<file path="config.mk">
export PLATFORM = asap7
export DESIGN_NAME = jk_sequencer
export DESIGN_NICKNAME = d
export VERILOG_FILES = /design/src/rtl/jk_sequencer.sv
export SDC_FILE = /design/constraint.sdc
export NUM_CORES = 1
export LEC_CHECK = 0
export ABC_AREA = 1
export BUFFER_PORTS_ARGS = -buffer_cell BUFx4_ASAP7_75t_R
export CAP_MARGIN = 5
export CORE_UTILIZATION = 50
export CORNER = WC
export DETAILED_ROUTE_END_ITERATION = 12
export PLACE_DENSITY = 0.81
export SLEW_MARGIN = 0
export SYNTH_ARGS = -nofsm -noshare
export SYNTH_HDL_FRONTEND = slang
export SYNTH_SLANG_ARGS = --single-unit
</file>
<file path="constraint.sdc">
# times in ps, capacitances in fF
create_clock -name CLK -period 340 [get_ports CLK]
set_input_delay 34 -clock CLK [delete_from_list [all_inputs] [get_ports CLK]]
set_output_delay 34 -clock CLK [all_outputs]
set_load 1 [all_outputs]
</file>
<file path="src/rtl/jk_sequencer.sv">
// jk_sequencer
//   Drives one channel of a dual JK flip-flop through a single command
//   (async clear/preset, or a J/K setup followed by generated clock pulses),
//   then reads the selected Q back and reports whether it matched.
//
// Parameters
//   SETTLE : cycles J/K are held before the first clock pulse (>= 1)
//   PULSE  : cycles per CLKx high phase, per low phase, and per PRE/CLR pulse (>= 1)
//
// Ports
//   CLK                 system clock, rising-edge
//   CLR                 asynchronous active-low reset
//   CMD_VALID/CMD_READY command handshake; READY is high only in IDLE
//   CMD_OP              0 HOLD, 1 CLEAR, 2 PRESET, 3 LOAD0, 4 LOAD1, 5 TOGGLE, 6/7 illegal
//   CMD_CH              0 = channel 1, 1 = channel 2
//   CMD_CNT             toggle pulse count (TOGGLE only)
//   DONE / ERR          one-cycle completion pulse; ERR valid with DONE
//   PREx, CLRx          active-low async preset/clear to the flip-flop
//   Jx, Kx, CLKx        data inputs and generated clock (flop captures on CLKx fall)
//   Q1, Q2              flip-flop outputs fed back for checking
module jk_sequencer #(
  parameter int unsigned SETTLE = 2,
  parameter int unsigned PULSE  = 2
) (
  input  logic       CLK,
  input  logic       CLR,
  input  logic       CMD_VALID,
  output logic       CMD_READY,
  input  logic [2:0] CMD_OP,
  input  logic       CMD_CH,
  input  logic [3:0] CMD_CNT,
  output logic       DONE,
  output logic       ERR,
  output logic       PRE1,
  output logic       CLR1,
  output logic       PRE2,
  output logic       CLR2,
  output logic       J1,
  output logic       K1,
  output logic       J2,
  output logic       K2,
  output logic       CLK1,
  output logic       CLK2,
  input  logic       Q1,
  input  logic       Q2
);

  localparam int unsigned TMAX = (SETTLE > PULSE) ? SETTLE : PULSE;
  localparam int unsigned TW   = (TMAX > 1) ? $clog2(TMAX) : 1;
  localparam logic [TW-1:0] SETTLE_LD = TW'(SETTLE - 1);
  localparam logic [TW-1:0] PULSE_LD  = TW'(PULSE - 1);

  typedef enum logic [2:0] {
    S_IDLE, S_ASYNC, S_SETUP, S_CLK_HI, S_CLK_LO, S_CHECK, S_DONE
  } state_e;

  typedef enum logic [2:0] {
    OP_HOLD   = 3'd0,
    OP_CLEAR  = 3'd1,
    OP_PRESET = 3'd2,
    OP_LOAD0  = 3'd3,
    OP_LOAD1  = 3'd4,
    OP_TOGGLE = 3'd5,
    OP_ILL6   = 3'd6,
    OP_ILL7   = 3'd7
  } op_e;

  state_e          state_q,  state_d;
  op_e             op_q,     op_d;
  logic            ch_q,     ch_d;
  logic [3:0]      cnt_q,    cnt_d;
  logic            q0_q,     q0_d;
  logic [TW-1:0]   timer_q,  timer_d;
  logic [3:0]      pulses_q, pulses_d;
  logic            err_q,    err_d;

  // Selected-channel pin levels before routing to channel 1 or 2.
  logic sel_pre_n, sel_clr_n, sel_j, sel_k, sel_clk;
  logic q_sel, exp_q;

  always_ff @(posedge CLK or negedge CLR) begin
    if (!CLR) begin
      state_q  <= S_IDLE;
      op_q     <= OP_HOLD;
      ch_q     <= 1'b0;
      cnt_q    <= '0;
      q0_q     <= 1'b0;
      timer_q  <= '0;
      pulses_q <= '0;
      err_q    <= 1'b0;
    end else begin
      state_q  <= state_d;
      op_q     <= op_d;
      ch_q     <= ch_d;
      cnt_q    <= cnt_d;
      q0_q     <= q0_d;
      timer_q  <= timer_d;
      pulses_q <= pulses_d;
      err_q    <= err_d;
    end
  end

  always_comb begin
    q_sel = ch_q ? Q2 : Q1;
    case (op_q)
      OP_CLEAR:  exp_q = 1'b0;
      OP_PRESET: exp_q = 1'b1;
      OP_LOAD0:  exp_q = 1'b0;
      OP_LOAD1:  exp_q = 1'b1;
      OP_HOLD:   exp_q = q0_q;
      OP_TOGGLE: exp_q = q0_q ^ cnt_q[0];
      default:   exp_q = 1'b0;
    endcase
  end

  always_comb begin
    state_d   = state_q;
    op_d      = op_q;
    ch_d      = ch_q;
    cnt_d     = cnt_q;
    q0_d      = q0_q;
    timer_d   = timer_q;
    pulses_d  = pulses_q;
    err_d     = err_q;
    sel_pre_n = 1'b1;
    sel_clr_n = 1'b1;
    sel_j     = 1'b0;
    sel_k     = 1'b0;
    sel_clk   = 1'b0;
    CMD_READY = 1'b0;
    DONE      = 1'b0;
    ERR       = 1'b0;

    // J/K are held for the whole clocked window, SETUP through CLK_LO.
    if (state_q == S_SETUP || state_q == S_CLK_HI || state_q == S_CLK_LO) begin
      case (op_q)
        OP_LOAD0:  begin sel_j = 1'b0; sel_k = 1'b1; end
        OP_LOAD1:  begin sel_j = 1'b1; sel_k = 1'b0; end
        OP_TOGGLE: begin sel_j = 1'b1; sel_k = 1'b1; end
        default:   begin sel_j = 1'b0; sel_k = 1'b0; end
      endcase
    end

    case (state_q)
      S_IDLE: begin
        CMD_READY = 1'b1;
        if (CMD_VALID) begin
          op_d  = op_e'(CMD_OP);
          ch_d  = CMD_CH;
          cnt_d = CMD_CNT;
          q0_d  = CMD_CH ? Q2 : Q1;
          err_d = 1'b0;
          case (op_e'(CMD_OP))
            OP_CLEAR, OP_PRESET: begin
              state_d = S_ASYNC;
              timer_d = PULSE_LD;
            end
            OP_HOLD, OP_LOAD0, OP_LOAD1: begin
              state_d  = S_SETUP;
              timer_d  = SETTLE_LD;
              pulses_d = 4'd1;
            end
            OP_TOGGLE: begin
              state_d  = S_SETUP;
              timer_d  = SETTLE_LD;
              pulses_d = CMD_CNT;
            end
            default: begin
              state_d = S_DONE;
              err_d   = 1'b1;
            end
          endcase
        end
      end
      S_ASYNC: begin
        if (op_q == OP_CLEAR) sel_clr_n = 1'b0;
        else                  sel_pre_n = 1'b0;
        if (timer_q == '0) state_d = S_CHECK;
        else               timer_d = timer_q - 1'b1;
      end
      S_SETUP: begin
        if (timer_q == '0) begin
          if (pulses_q == 4'd0) begin
            state_d = S_CHECK;
          end else begin
            state_d = S_CLK_HI;
            timer_d = PULSE_LD;
          end
        end else begin
          timer_d = timer_q - 1'b1;
        end
      end
      S_CLK_HI: begin
        sel_clk = 1'b1;
        if (timer_q == '0) begin
          state_d = S_CLK_LO;
          timer_d = PULSE_LD;
        end else begin
          timer_d = timer_q - 1'b1;
        end
      end
      S_CLK_LO: begin
        if (timer_q == '0) begin
          pulses_d = pulses_q - 4'd1;
          if (pulses_q == 4'd1) begin
            state_d = S_CHECK;
          end else begin
            state_d = S_CLK_HI;
            timer_d = PULSE_LD;
          end
        end else begin
          timer_d = timer_q - 1'b1;
        end
      end
      S_CHECK: begin
        err_d   = (q_sel != exp_q);
        state_d = S_DONE;
      end
      S_DONE: begin
        DONE    = 1'b1;
        ERR     = err_q;
        state_d = S_IDLE;
      end
      default: state_d = S_IDLE;
    endcase

    PRE1 = ch_q ? 1'b1 : sel_pre_n;
    CLR1 = ch_q ? 1'b1 : sel_clr_n;
    J1   = ch_q ? 1'b0 : sel_j;
    K1   = ch_q ? 1'b0 : sel_k;
    CLK1 = ch_q ? 1'b0 : sel_clk;
    PRE2 = ch_q ? sel_pre_n : 1'b1;
    CLR2 = ch_q ? sel_clr_n : 1'b1;
    J2   = ch_q ? sel_j : 1'b0;
    K2   = ch_q ? sel_k : 1'b0;
    CLK2 = ch_q ? sel_clk : 1'b0;
  end

endmodule

</file>
; After elaboration in Yosys (flattened, before gate mapping)
; Cells that the tools add are included.
[classes]
add_sub_neg = 2
n_eq_ne = 25
n_reduce_logical = 21
n_mux = 50
n_bitwise = 1
[ops]
columns = cell, n
row1 = two-way mux 1 bit, 34
row2 = "equality test 3 bit, second input constant", 7
row3 = two-way mux 3 bit, 7
row4 = "equality test 3 x 2 -> 1 bit, second input constant", 6
row5 = one-hot mux 3 bit (6 select lines), 1
row6 = one-hot mux 4 bit (2 select lines), 2
row7 = "inequality test 2 bit, second input constant", 6
row8 = "equality test 3 x 1 -> 1 bit, second input constant", 3
row9 = logical NOT 3 bit, 3
row10 = two-way mux 4 bit, 2
row11 = OR reduction 2 bit, 4
row12 = one-hot mux 3 bit (2 select lines), 1
row13 = OR reduction 6 bit, 1
row14 = one-hot mux 1 bit (5 select lines), 1
row15 = AND reduction 5 bit, 1
row16 = nonzero test 5 bit, 1
row17 = "equality test 4 x 1 -> 1 bit, second input constant", 1
row18 = logical NOT 4 bit, 1
row19 = AND reduction 2 bit, 2
row20 = AND reduction 4 bit, 1
row21 = nonzero test 2 bit, 2
row22 = OR reduction 4 bit, 1
row23 = "subtractor 4 x 1 -> 4 bit, second input constant", 1
row24 = "inequality test 3 x 1 -> 1 bit, second input constant", 1
row25 = 8 further kinds, 9
[totals]
register_bits = 15
inputBits = 13

; Depth between registers and ports, before layout
; Gate-level depths: netlist of run 1.
[depth]
depth_word = 5
mapped_depth = 8

; Worst setup path before layout of run 1
; Ideal clock, no wire load.
[synth_timing]
kind = reg-to-reg
startpoint = reg state_q[2]
endpoint = reg state_q[0]
t_arrival_ps = 329.2
setup_time_ps = 37.9
stages_incl_launch_ff = 8
synth_period_minus_slack_ps = 367.0
required_ps = 302.1
path_buffers = 1
setup_slack_ps = -27.0
cell_sequence = DFFASRHQNx1 -> INVx2 -> AND3x1 -> BUFx6f -> NOR2x1 -> AND2x2 -> AND2x2 -> OAI21x1
[synth_between]
elab_chain_cells = 3
elab_cells_between_ends = 13
[synth_rtl]
columns = element, line
row1 = "start, declared", 68  ; state_e state_q, state_d;
row2 = "start signal, assigned", 92  ; state_q <= state_d;
row3 = "equality test 3 x 1 -> 1 bit, or another cell as far along", 144  ; case (state_q)
row4 = inequality test 2 bit (no source line), n/a
row5 = AND reduction 5 bit (no source line), n/a
; Several ways; a longest one is shown, not always the timed one.
; A chain may end at the register's enable or synchronous reset.

; Worst setup path in the final report of run 1
[layout_timing]
startpoint = reg state_q[1]
endpoint = out J1
[layout_between]
elab_chain_cells = 5
elab_cells_between_ends = 7
[layout_rtl]
columns = element, line
row1 = equality test 3 x 2 -> 1 bit, 135  ; if (state_q == S_SETUP || state_q == S_CLK_HI || state_q == S_CLK_LO) begin
row2 = logical OR 1 bit, 135
row3 = logical OR 1 bit (*), 135
row4 = two-way mux 1 bit (*), 135
row5 = two-way mux 1 bit (*), 229  ; J1 = ch_q ? 1'b0 : sel_j;
row6 = "end, declared", 38  ; output logic J1,
; Mark *: on every way between the ends. The rest lies on a longest branch, timed or not.

==> results, run 1 <==
- Row generation in the floorplan step produced 22 rows.
- The final cell count without fillers is 300.
- Summed over all nets, the half-perimeter wirelength after detailed placement is 363.1 um.
- For this block, wires on M2 add up to 148 um.
- The overall track demand over capacity in global routing is 8.991%.
- Counting I/O delays and the setup requirement, the final critical path takes 424.1 ps.
- 26 I/O pins were placed.
- The part of the total power dissipated in sequential elements is 17.0%.
- The post-detailed-route count of antenna-violating nets is 0.
- STA puts the critical path data required time at 306 ps.
- The final max-slew violation count is 0.
- The number of distinct standard cells referenced by the synthesized netlist is 26.
- Fill cells in the final layout number 163.
- The proportion of register bits with asynchronous set or reset after synthesis is 100.0%.
- The average wire per cell in the routed design is 1.557 um.
- In this run the number of H-tree levels came out at 1.
- Of the total power, the share spent switching nets is 43.87%.
- The number of buffers and inverters on the critical path is 2.
- The slowest stage of the critical path belongs to the cell DFFASRHQNx1_ASAP7_75t_R.
- The highest cell delay on the worst timing path is 116 ps.
- Synthesis inferred 15 register bits.
- The worst-case clock buffer depth is 2.
- The worst hold path belongs to the class input port to flop.
- For this block, the routed nets add up to 467 um of wire.
- The count of routing violations after the opening detailed-route iteration is 18.
- The analysis attributes to cell leakage a power of 0.3624 uW.
- The analysis attributes to net switching a power of 209.6 uW.
- At the pin with the least slew margin, the transition time is 103.8 ps.
- Dividing total power by cell area gives a power density of 16050 nW/um2.
- STA classifies the critical path endpoint as a primary output.
- Setup violations remaining at the end of the flow were counted as 28.
- The clock input transition at the sequential cells of the worst setup and hold paths is 48 ps.
- The max-capacitance violation count is 0.
- Synthesis handed over a netlist of 163 instances.
- The port buffer count is 25.
- A synthesized cell averages 0.1194 um2.
- The area growth from synthesis to layout is 52.96%.
- The starting utilization of the core area is 52.77%.
- Hold timing on the final database bottoms out at a slack of 2.270 ps.
- Setup repair after global routing could not meet its margin everywhere.
- The normalized max-slew margin is 67.58%.
- The clock sink count is 15.
- The placed instance count is 274.
- Traced cell by cell, the critical path runs through BUFx3, AND3x4, NOR2x2, OR3x1, NOR2x1, BUFx4f.
- The class of the most critical setup path is flop to primary output.
- In the finished design, the share of the clock period the worst path needs comes to 124.7%.
- The tree is rooted in a BUFx2_ASAP7_75t_R.
- The final count of hold timing violations is 0.
- The internal power of the cells is 267.8 uW.
- The net count of the finished layout is 270.
- The first-pass iteration count of the detailed router is 2.
- In this run the horizontal extent of the chip is 8.239 um.
- In the final layout, the share of cells above drive strength 1 is 46.48%.
- Sequential elements use 29.21% of the synthesized area.
- After detailed routing, the number of remaining DRC violations is 0.
- The final antenna diode count is 0.
- The via total after detailed routing is 1738.
- Timing analysis after detailed placement gives a worst setup slack of -28.42 ps.
- TritonCTS built the clock tree.
- The M4 layer wire length in the routed design is 51 um.
- The region available for standard cell placement spans 36.89 um2.
- The checks that failed: setup timing.
- After detailed routing, the M3 layer carries 258 um of wire.
- Clock skew on the completed layout was measured at 6.159 ps.
- The design draws 477.8 uW.
- The worst setup path is launched from a flop.
- The via count of the first global-routing pass is 1749.
- The share of the synthesized area in the top cell type is 29.21%.
- The cell type with the largest total area after synthesis is DFFASRHQNx1_ASAP7_75t_R.
- IR analysis of the VDD net gives a maximum drop of 0.006180 V.
- In this run the worst path has a maximum fanout of 4.
- The area of the die is 67.88 um2.
- The cell family contributing the most delay on the critical path is simple AND/OR/NAND/NOR gates.
- The die height is 8.239 um.
- The final worst slack is -84.12 ps.
- The insertion delay of the later-clocked pin in the worst-skew pair is 66 ps.
- The most used flip-flop cell after synthesis is DFFASRHQNx1_ASAP7_75t_R.
- The share of total power dissipated in combinational logic is 76.5%.
- The first global-routing pass estimated 774 um of wire.
- By area the synthesized netlist is led by DFFASRHQNx1_ASAP7_75t_R 29%, OAI21x1_ASAP7_75t_R 12%, NOR2x1_ASAP7_75t_R 7.6%, INVx1_ASAP7_75t_R 6.1%, NAND2x1_ASAP7_75t_R 5.8%.
- The flow ran to the end, but the final reports show violations.
- The arrival time at the worst endpoint is 390 ps.
- At the end of routability-driven placement, the weighted congestion stood at 0.5028.
- The clock network power share is 6.5%.
- The highest attainable clock frequency is 2.358 GHz.
- The cell area that synthesis handed to floorplanning was 19.46 um2.
- In the routed layout, each cell is associated on average with a via count of 5.793.
- The number of warnings issued by yosys is 1.
- Summed over all layers, the global routing overflow is 0.
- In this run, CTS created clock tree buffers numbering 3.
- The maximum number of pins on one net before global-route repair is 16.
metal layers:
metal,up-vias,part of all wire [%],GRT usage (%)
M1,702,-,-
M2,920,32,17.86
M3,102,55,20.27
M4,14,11,2.334
M5,0,1.9,2.899
M6,0,0,0
M7,-,0,0
cells in the mapped netlist, types with 2 or more instances:
library cell,count
INVx1_ASAP7_75t_R,27
OAI21x1_ASAP7_75t_R,20
NOR2x1_ASAP7_75t_R,17
DFFASRHQNx1_ASAP7_75t_R,15
NAND2x1_ASAP7_75t_R,13
AND3x1_ASAP7_75t_R,11
AO21x1_ASAP7_75t_R,10
AND2x2_ASAP7_75t_R,8
AOI21x1_ASAP7_75t_R,6
OR3x1_ASAP7_75t_R,6
BUFx6f_ASAP7_75t_R,4
AOI211x1_ASAP7_75t_R,3
AOI22x1_ASAP7_75t_R,3
NAND3x1_ASAP7_75t_R,3
XOR2x2_ASAP7_75t_R,3
INVx2_ASAP7_75t_R,2
OA21x2_ASAP7_75t_R,2
OR5x1_ASAP7_75t_R,2
timing repair:
item	4_1_cts	5_1_grt
resized for setup	37	24
hold buffers	2	0
setup buffers	16	8
pin swaps	16	16
hold endpoints to repair	15	0
endpoints found under the setup margin	23	28
layout make-up:
type | instances | area [um2] | area share, %
tap | 44 | 1.283 | 4.309
multi-input combinational | 112 | 12.66 | 42.51
timing repair buffer | 80 | 7.611 | 25.56
inverter | 30 | 1.458 | 4.897
sequential | 15 | 5.686 | 19.10
clock buffer | 4 | 0.4228 | 1.420
tie | 15 | 0.6561 | 2.204
power by group through the flow:
stage	Sequential (uW)	Combinational, uW	Clock [uW]
after floorplan	86.0	214	0
after global placement	81.9	285	0
after global routing	82.4	380	32.3
final	81.2	366	31.1
after CTS	80.6	340	31.2
after detailed placement	82.8	291	0
cell usage in the layout, fill, tap and decap left out, drive strengths merged, types with 3 or more instances in the layout:
master     count
AOI21          6
TIEHI         15
OR3            6
AND2           8
BUF           84
AO21          10
INV           30
NAND2         14
AOI22          3
OAI21         20
NOR2          17
AND3          11
XOR2           3
DFFASRHQN     15
AOI211         3
NAND3          3
worst reg2reg max path: cells and delay by family (launching register included):
kind                   cells  stage delay, ps
flip-flops                 1             108
AND/OR/NAND/NOR            3              59
AO/OA/AOI/OAI              2              71
buffers and inverters      4             133
through the flow:
step	cell area, um2	utilization, %	TNS (ps)
finish	29.77	80.71	-1543
global route	29.77	80.71	-1821
CTS	28.78	78.02	-1188
detailed placement	25.97	70.40	-237.9
global placement	25.97	70.40	-149.5
floorplan	20.25	-	-89.53
flip-flops by register name, summed over array words and instances (netlist names):
| register | flops |
|---|---|
| cnt_q | 1 |
| err_q | 1 |
| ch_q | 1 |
| pulses_q | 4 |
| q0_q | 1 |
| op_q | 3 |
| timer_q | 1 |
| state_q | 3 |
logic make-up after synthesis:
family / share of synthesized area [%]
AO/OA/AOI/OAI: 26.07
XOR/XNOR: 3.296
buffers and inverters: 10.49
flip-flops: 29.21
other: 0.2247
AND/OR/NAND/NOR: 30.71
worst paths after layout:
check,end,cells past startpoint,startpoint,slack (ps)
setup / recovery,J1,6,state_q[1],-84
hold / removal,pulses_q[1],3,CMD_CNT[1],2
setup reg to reg,state_q[0],9,state_q[2],-58
hold reg to reg,state_q[1],2,timer_q,107
max in group asynchronous,state_q[0],3,CLR,283
min in group asynchronous,cnt_q[0],3,CLR,23
Note: power is estimated with default switching activity, not from simulation.
==> run 2: changes to the inputs <==
Settings changed: SETUP_SLACK_MARGIN set to 30.0.
==> results, run 2 (synthesis results as in run 1) <==
- The critical path data required time came to 306 ps (about the same).
- The insertion delay of the later-clocked pin in the worst-skew pair is 65 ps (-2 ps).
- The boundary pin count is 26 (unchanged).
- The global-route track usage on M3 came to 19.42% (-0.85 points).
- STA classifies the critical path endpoint as a primary output.
- Compared with the post-synthesis result, the final layout area differs by 52.59%.
- The starting utilization of the core area is 52.77% (unchanged).
- The final cycle utilization of the critical path is 124.8% (about the same).
- The overall track demand over capacity in global routing is 8.641% (-0.35 points).
- The normalized max-slew margin is 67.35% (-0.23 points).
- The root buffer cell is BUFx2_ASAP7_75t_R.
- The area of the die was 67.88 um2 (unchanged).
- The area of all placed cells without fillers is 29.70 um2 (-0.24%).
- The global-route M4 utilization is 2.150% (-0.18 points).
- The clock input transition at the sequential cells of the worst setup and hold paths is 44 ps (-4 ps).
- The maximum number of pins on one net before global-route repair is 16 (unchanged).
- The detailed-route DRC error count came to 0 (unchanged).
- The sequential cell area is 5.686 um2 (unchanged).
- The largest registers in the layout are pulses_q x4, op_q x3, state_q x3.
- The final count of hold timing violations is 0 (unchanged).
- The most common cell after layout, fill and taps aside is BUFx2_ASAP7_75t_R.
- The area used by multi-input combinational logic was 12.64 um2 (-0.11%).
- The average wire per cell in the routed design is 1.510 um (-3.0%).
- The flip-flop count of the largest register after layout is 4 (unchanged).
- The highest attainable clock frequency is 2.356 GHz (about the same).
- The wire length of the first global-routing pass was 747 um (-3.5%).
- The via total after detailed routing is 1724 (-0.81%).
- The core box area is 36.89 um2 (unchanged).
- The post-detailed-routing wire length is 453 um (-3.0%).
- The final clock skew came to 4.731 ps (-1.428 ps).
- The placed instance count is 275 (+0.36%).
- The number of buffers inserted during clock tree synthesis was 3 (unchanged).
- The final critical-path required period was 424.4 ps (+0.2954 ps).
- The M2 track utilization from global routing is 17.26% (-0.60 points).
- The worst setup slack before clock tree synthesis is -32.72 ps (-4.294 ps).
- The checks that failed: setup timing.
- The flow ran to the end, but the final reports show violations.
- The layer flagged by global routing as most heavily used is M3.
- The max-capacitance violation count is 0 (unchanged).
- Setup repair after global routing could not meet its margin everywhere.
- The highest cell delay on the worst timing path is 116 ps (about the same).
- The final cell count without fillers is 300 (unchanged).
- The post-layout total power was 468.6 uW (-1.9%).
- The power per cell area is 15780 nW/um2 (-1.7%).
- The clock tree from TritonCTS is built.
- The post-detailed-route count of antenna-violating nets is 0 (unchanged).
- The slew of the pin with the lowest slew margin was 104.5 ps (+0.7247 ps).
- The worst hold slack after final layout is 4.051 ps (+1.781 ps).
- The final max-slew violation count came to 0 (unchanged).
- The fill cell instance count of the final layout is 173 (+6.1%).
- The critical-path maximum fanout came to 4 (unchanged).
- The static power due to leakage was 0.3650 uW (+0.73%).
- The port buffer count is 25 (unchanged).
- The register with the most flip-flops is pulses_q.
- The setup path with the least slack is of type flop to primary output.
- The worst-case clock buffer depth is 2 (unchanged).
- The net count of the finished layout came to 270 (unchanged).
- The die height was 8.239 um (unchanged).
- The top cell types in the final layout, fill and taps aside, are 36 x BUFx2_ASAP7_75t_R, 25 x INVx1_ASAP7_75t_R, 20 x OAI21x1_ASAP7_75t_R.
- The last weighted congestion value of the routability-driven placer is 0.5305 (+5.5%).
- The die width was 8.239 um (unchanged).
- The number of cell rows is 22 (unchanged).
- The critical path goes through INVx2, OR3x1, OR5x1, BUFx4f.
- The placed wire-length estimate after detailed placement is 343.3 um (-5.5%).
- The arrival time at the worst endpoint is 390 ps (about the same).
- The tightest min-delay check is of the input port to flop type.
- The detailed-route vias per instance is 5.747 (-0.81%).
- The final antenna diode count came to 0 (unchanged).
- The final global-route overflow total is 0 (unchanged).
- The slowest stage of the critical path is the DFFASRHQNx1_ASAP7_75t_R cell.
- The fraction of final layout cells sized beyond drive strength 1 is 45.70% (-0.78 points).
- The count of routing violations after the opening detailed-route iteration came to 40 (+22).
- The type of element launching the critical path is a flop.
- The clock sink count was 15 (unchanged).
- The first-pass iteration count of the detailed router is 2 (unchanged).
- The worst IR drop on VDD is 0.005934 V (-4.0%).
- The via count of the first global-routing pass is 1685 (-3.7%).
- The final count of negative-setup-slack endpoints is 28 (unchanged).
- The depth of the CTS H-tree is 1 (unchanged).
- The post-detailed-placement cell area is 26.10 um2 (+0.51%).
- The final worst slack is -84.41 ps (-0.2954 ps).
==> run 2: cell types whose count changed in the layout (fill, tap and decap cells not counted) <==
cell and delta:
AND3x1_ASAP7_75t_R +1, AND3x2_ASAP7_75t_R -1, BUFx10_ASAP7_75t_R -1, BUFx12f_ASAP7_75t_R +1
BUFx4_ASAP7_75t_R +2, BUFx6f_ASAP7_75t_R -2, INVx1_ASAP7_75t_R +1, INVx3_ASAP7_75t_R -1
==> run 2: cell type report <==
type | instances | share of cell area [%]
clock buffer | 4 | 0.9818
inverter | 30 | 4.811
multi-input combinational | 112 | 42.56
sequential | 15 | 19.15
tap | 44 | 4.320
tie | 15 | 2.209
timing repair buffer | 80 | 25.97
==> run 2: worst max-delay path: cells and delay by family, from the launching register on <==
family	cells	cell delay, ps
and+or+nand+nor	2	147
buffers and inverters	2	61
DFF	1	116
==> run 2: final timing paths <==
kind                       depth (start not counted)   startpoint          end  slack, ps
setup / recovery                                   4   state_q[1]         CLR1        -84
hold / removal                                     3   CMD_CNT[2]  pulses_q[2]          4
setup reg to reg                                   8   state_q[1]   state_q[2]        -61
hold reg to reg                                    3  pulses_q[2]  pulses_q[2]        103
max in group asynchronous                          3          CLR      timer_q        283
min in group asynchronous                          3          CLR      op_q[0]         24
==> run 2: routing by layer <==
| metal | vias to the layer above | wire length, um |
|---|---|---|
| M7 | - | 0 |
| M5 | 0 | 11 |
| M2 | 915 | 152 |
| M4 | 13 | 42 |
| M3 | 94 | 247 |
| M1 | 702 | - |
| M6 | 0 | 0 |
==> run 2: where the power goes <==
group          internal, uW  switching [uW]  total (uW)
clock network          9.30            13.7        23.0
registers              65.9            15.0        81.0
logic                   184             180         365
==> run 2: metrics by stage <==
step / util (%) / setup TNS, ps
floorplan: - / -101.6
global placement: 70.75 / -228.6
detailed placement: 70.75 / -325.4
CTS: 76.25 / -1339
global route: 80.51 / -1941
finish: 80.51 / -1654
==> run 2: repair_timing <==
item,in CTS,in global routing
setup endpoints to repair,28,28
resized for setup,31,16
hold buffers,2,0
endpoints found under the hold margin,15,0
cloned,1,0
pin swaps,10,13
setup buffers,8,10
==> run 3: changes to the inputs <==
Settings changed: HOLD_SLACK_MARGIN set to 5.0.
==> results, run 3 (synthesis results as in run 1) <==
- The flow ran to the end, but the final reports show violations.
- The final reports fail on setup timing.
- The final antenna diode count is 0 (unchanged).
- The first-pass iteration count of the detailed router is 2 (unchanged).
- The detailed-route DRC error count is 0 (unchanged).
- Setup repair after global routing could not meet its margin everywhere.
- The final critical-path required period was 423.6 ps (-0.8365 ps).
- The M4 layer wire length in the routed design is 44 um (+4.8%).
- The net count of the finished layout is 273 (+1.1%).
- The class of the most critical setup path is flop to primary output.
- The max-capacitance violation count is 0 (unchanged).
- The final max-slew violation count is 0 (unchanged).
- The via total after detailed routing was 1737 (+0.75%).
- The number of buffers inserted during clock tree synthesis is 3 (unchanged).
- The placed wire-length estimate after detailed placement is 343.3 um (unchanged).
- The via count of the first global-routing pass is 1698 (+0.77%).
- The maximum number of pins on one net before global-route repair is 16 (unchanged).
- The worst-case clock buffer depth is 2 (unchanged).
- The worst hold slack after final layout is 23.33 ps (+19.28 ps).
- The part of the total power dissipated in sequential elements is 17.3% (about the same).
- The proportion of power drawn by combinational gates is 77.8% (about the same).
- The switching share of power is 44.52% (about the same).
- The critical path data required time is 306 ps (about the same).
- The insertion delay of the later-clocked pin in the worst-skew pair is 65 ps (about the same).
- The slew of the pin with the lowest slew margin came to 104.5 ps (-0.02371 ps).
- The final worst slack came to -83.58 ps (+0.8365 ps).
- The clock sink count is 15 (unchanged).
- The normalized max-slew margin is 67.36% (about the same).
- The highest attainable clock frequency is 2.361 GHz (+0.20%).
- The wire length of the first global-routing pass was 751 um (+0.54%).
- The last weighted congestion value of the routability-driven placer is 0.5305 (unchanged).
- The boundary pin count came to 26 (unchanged).
- The arrival time at the worst endpoint is 390 ps (about the same).
- The post-detailed-routing wire length came to 456 um (+0.66%).
- The core box area came to 36.89 um2 (unchanged).
- The fraction of final layout cells sized beyond drive strength 1 is 46.33% (+0.63 points).
- The detailed-route vias per instance is 5.733 (-0.24%).
- The power per cell area is 15670 nW/um2 (-0.67%).
- The highest routing layer actually used is M5.
- The class of the worst hold path is input port to flop.
- The internal power of the cells is 259.7 uW (+0.13%).
- The starting utilization of the core area is 52.77% (unchanged).
- The die height is 8.239 um (unchanged).
- The area of the die is 67.88 um2 (unchanged).
- The average wire per cell in the routed design is 1.505 um (-0.33%).
- The register with the most flip-flops is pulses_q.
- The tree is rooted in a BUFx2_ASAP7_75t_R.
- The type of element launching the critical path is a flop.
- The static power due to leakage is 0.3679 uW (+0.77%).
- The area of all placed cells without fillers is 29.92 um2 (+0.74%).
- The post-detailed-route count of antenna-violating nets is 0 (unchanged).
- The count of routing violations after the opening detailed-route iteration was 27 (-33%).
- The M2 wire length came to 152 um (unchanged).
- The overall track demand over capacity in global routing is 8.695% (+0.054 points).
- The worst IR drop on VDD is 0.005943 V (+0.14%).
- The depth of the CTS H-tree is 1 (unchanged).
- TritonCTS built the clock tree.
- The detailed-routed wire length on M3 is 249 um (+0.81%).
- The die width came to 8.239 um (unchanged).
- The clock input transition at the sequential cells of the worst setup and hold paths is 43 ps (about the same).
- The port buffer count is 25 (unchanged).
- The post-detailed-placement cell area is 26.10 um2 (unchanged).
- The final count of hold timing violations was 0 (unchanged).
- The flip-flop count of the largest register after layout is 4 (unchanged).
- The worst setup slack before clock tree synthesis came to -32.72 ps (unchanged).
- The final clock skew was 4.457 ps (-0.2745 ps).
- Relative to the synthesized area, the layout overhead comes to 53.71%.
- The largest registers in the layout are pulses_q x4, op_q x3, state_q x3.
- Leaving out fill and tap cells, the most frequent cell in the layout is BUFx2_ASAP7_75t_R.
- The clock network power share is 4.9% (about the same).
- The final global-route overflow total came to 0 (unchanged).
- Leaving out fill and tap cells, the most frequent cells in the layout are 39 x BUFx2_ASAP7_75t_R, 25 x INVx1_ASAP7_75t_R, 20 x OAI21x1_ASAP7_75t_R.
- The critical-path maximum fanout is 4 (unchanged).
- The worst setup path is captured at a primary output.
- The final count of negative-setup-slack endpoints is 28 (unchanged).
- The switching power is 208.7 uW (about the same).
- The number of cell rows is 22 (unchanged).
- The final cycle utilization of the critical path came to 124.6% (-0.25 points).
-- run 3: power groups by stage --
stage | Clock [uW] | Sequential (uW) | Combinational [uW]
3_5_place_dp | 0 | 83.1 | 294
6_report | 22.9 | 81.0 | 365
2_1_floorplan | 0 | 86.0 | 214
3_3_place_gp | 0 | 82.3 | 289
5_1_grt | 24.4 | 82.3 | 379
4_1_cts | 23.0 | 80.5 | 329
-- run 3: stage by stage --
stage,TNS [ps],total power (uW),util (%),cells
6_report,-1647,468.8,81.11,303
5_1_grt,-1941,485.7,81.11,303
4_1_cts,-1339,432.1,76.84,293
3_5_place_dp,-325.4,377.5,70.75,275
2_1_floorplan,-101.6,299.8,-,177
3_3_place_gp,-228.6,370.8,70.75,275
-- run 3: per-layer routing --
| metal | vias to the layer above | track usage [%] |
|---|---|---|
| M7 | - | 0 |
| M6 | 0 | 0 |
| M1 | 708 | - |
| M2 | 919 | 17.20 |
| M3 | 97 | 19.66 |
| M4 | 13 | 2.211 |
| M5 | 0 | 2.835 |
-- run 3: what timing repair did --
item | 4_1_cts | 5_1_grt
hold buffers | 5 | 0
pin swaps | 10 | 13
endpoints found under the setup margin | 28 | 28
resized for setup | 31 | 16
setup buffers | 8 | 10
endpoints found under the hold margin | 18 | 0
gates cloned | 1 | 0
-- run 3: final timing paths --
kind	from	endpoint	slack [ps]	cells past startpoint
setup / recovery	state_q[1]	CLR1	-84	4
hold / removal	CMD_CH	q0_q	23	3
setup reg to reg	state_q[1]	state_q[2]	-61	8
hold reg to reg	pulses_q[2]	pulses_q[2]	103	3
max in group asynchronous	CLR	timer_q	283	3
min in group asynchronous	CLR	op_q[0]	24	3
-- run 3: layout make-up --
class	instances	area, um2
multi-input cells	112	12.64
repair buffers	83	7.932
fillers	172	6.969
flip-flops and latches	15	5.686
inverters	30	1.429
well taps	44	1.283
tie cells	15	0.6561
clock buffers	4	0.2916
-- run 3: critical path: stages (launching register included) --
cell	delay (ps)
DFFASRHQNx1_ASAP7_75t_R	115
INVx2_ASAP7_75t_R	28
OR3x1_ASAP7_75t_R	64
OR5x1_ASAP7_75t_R	83
BUFx4f_ASAP7_75t_R	33
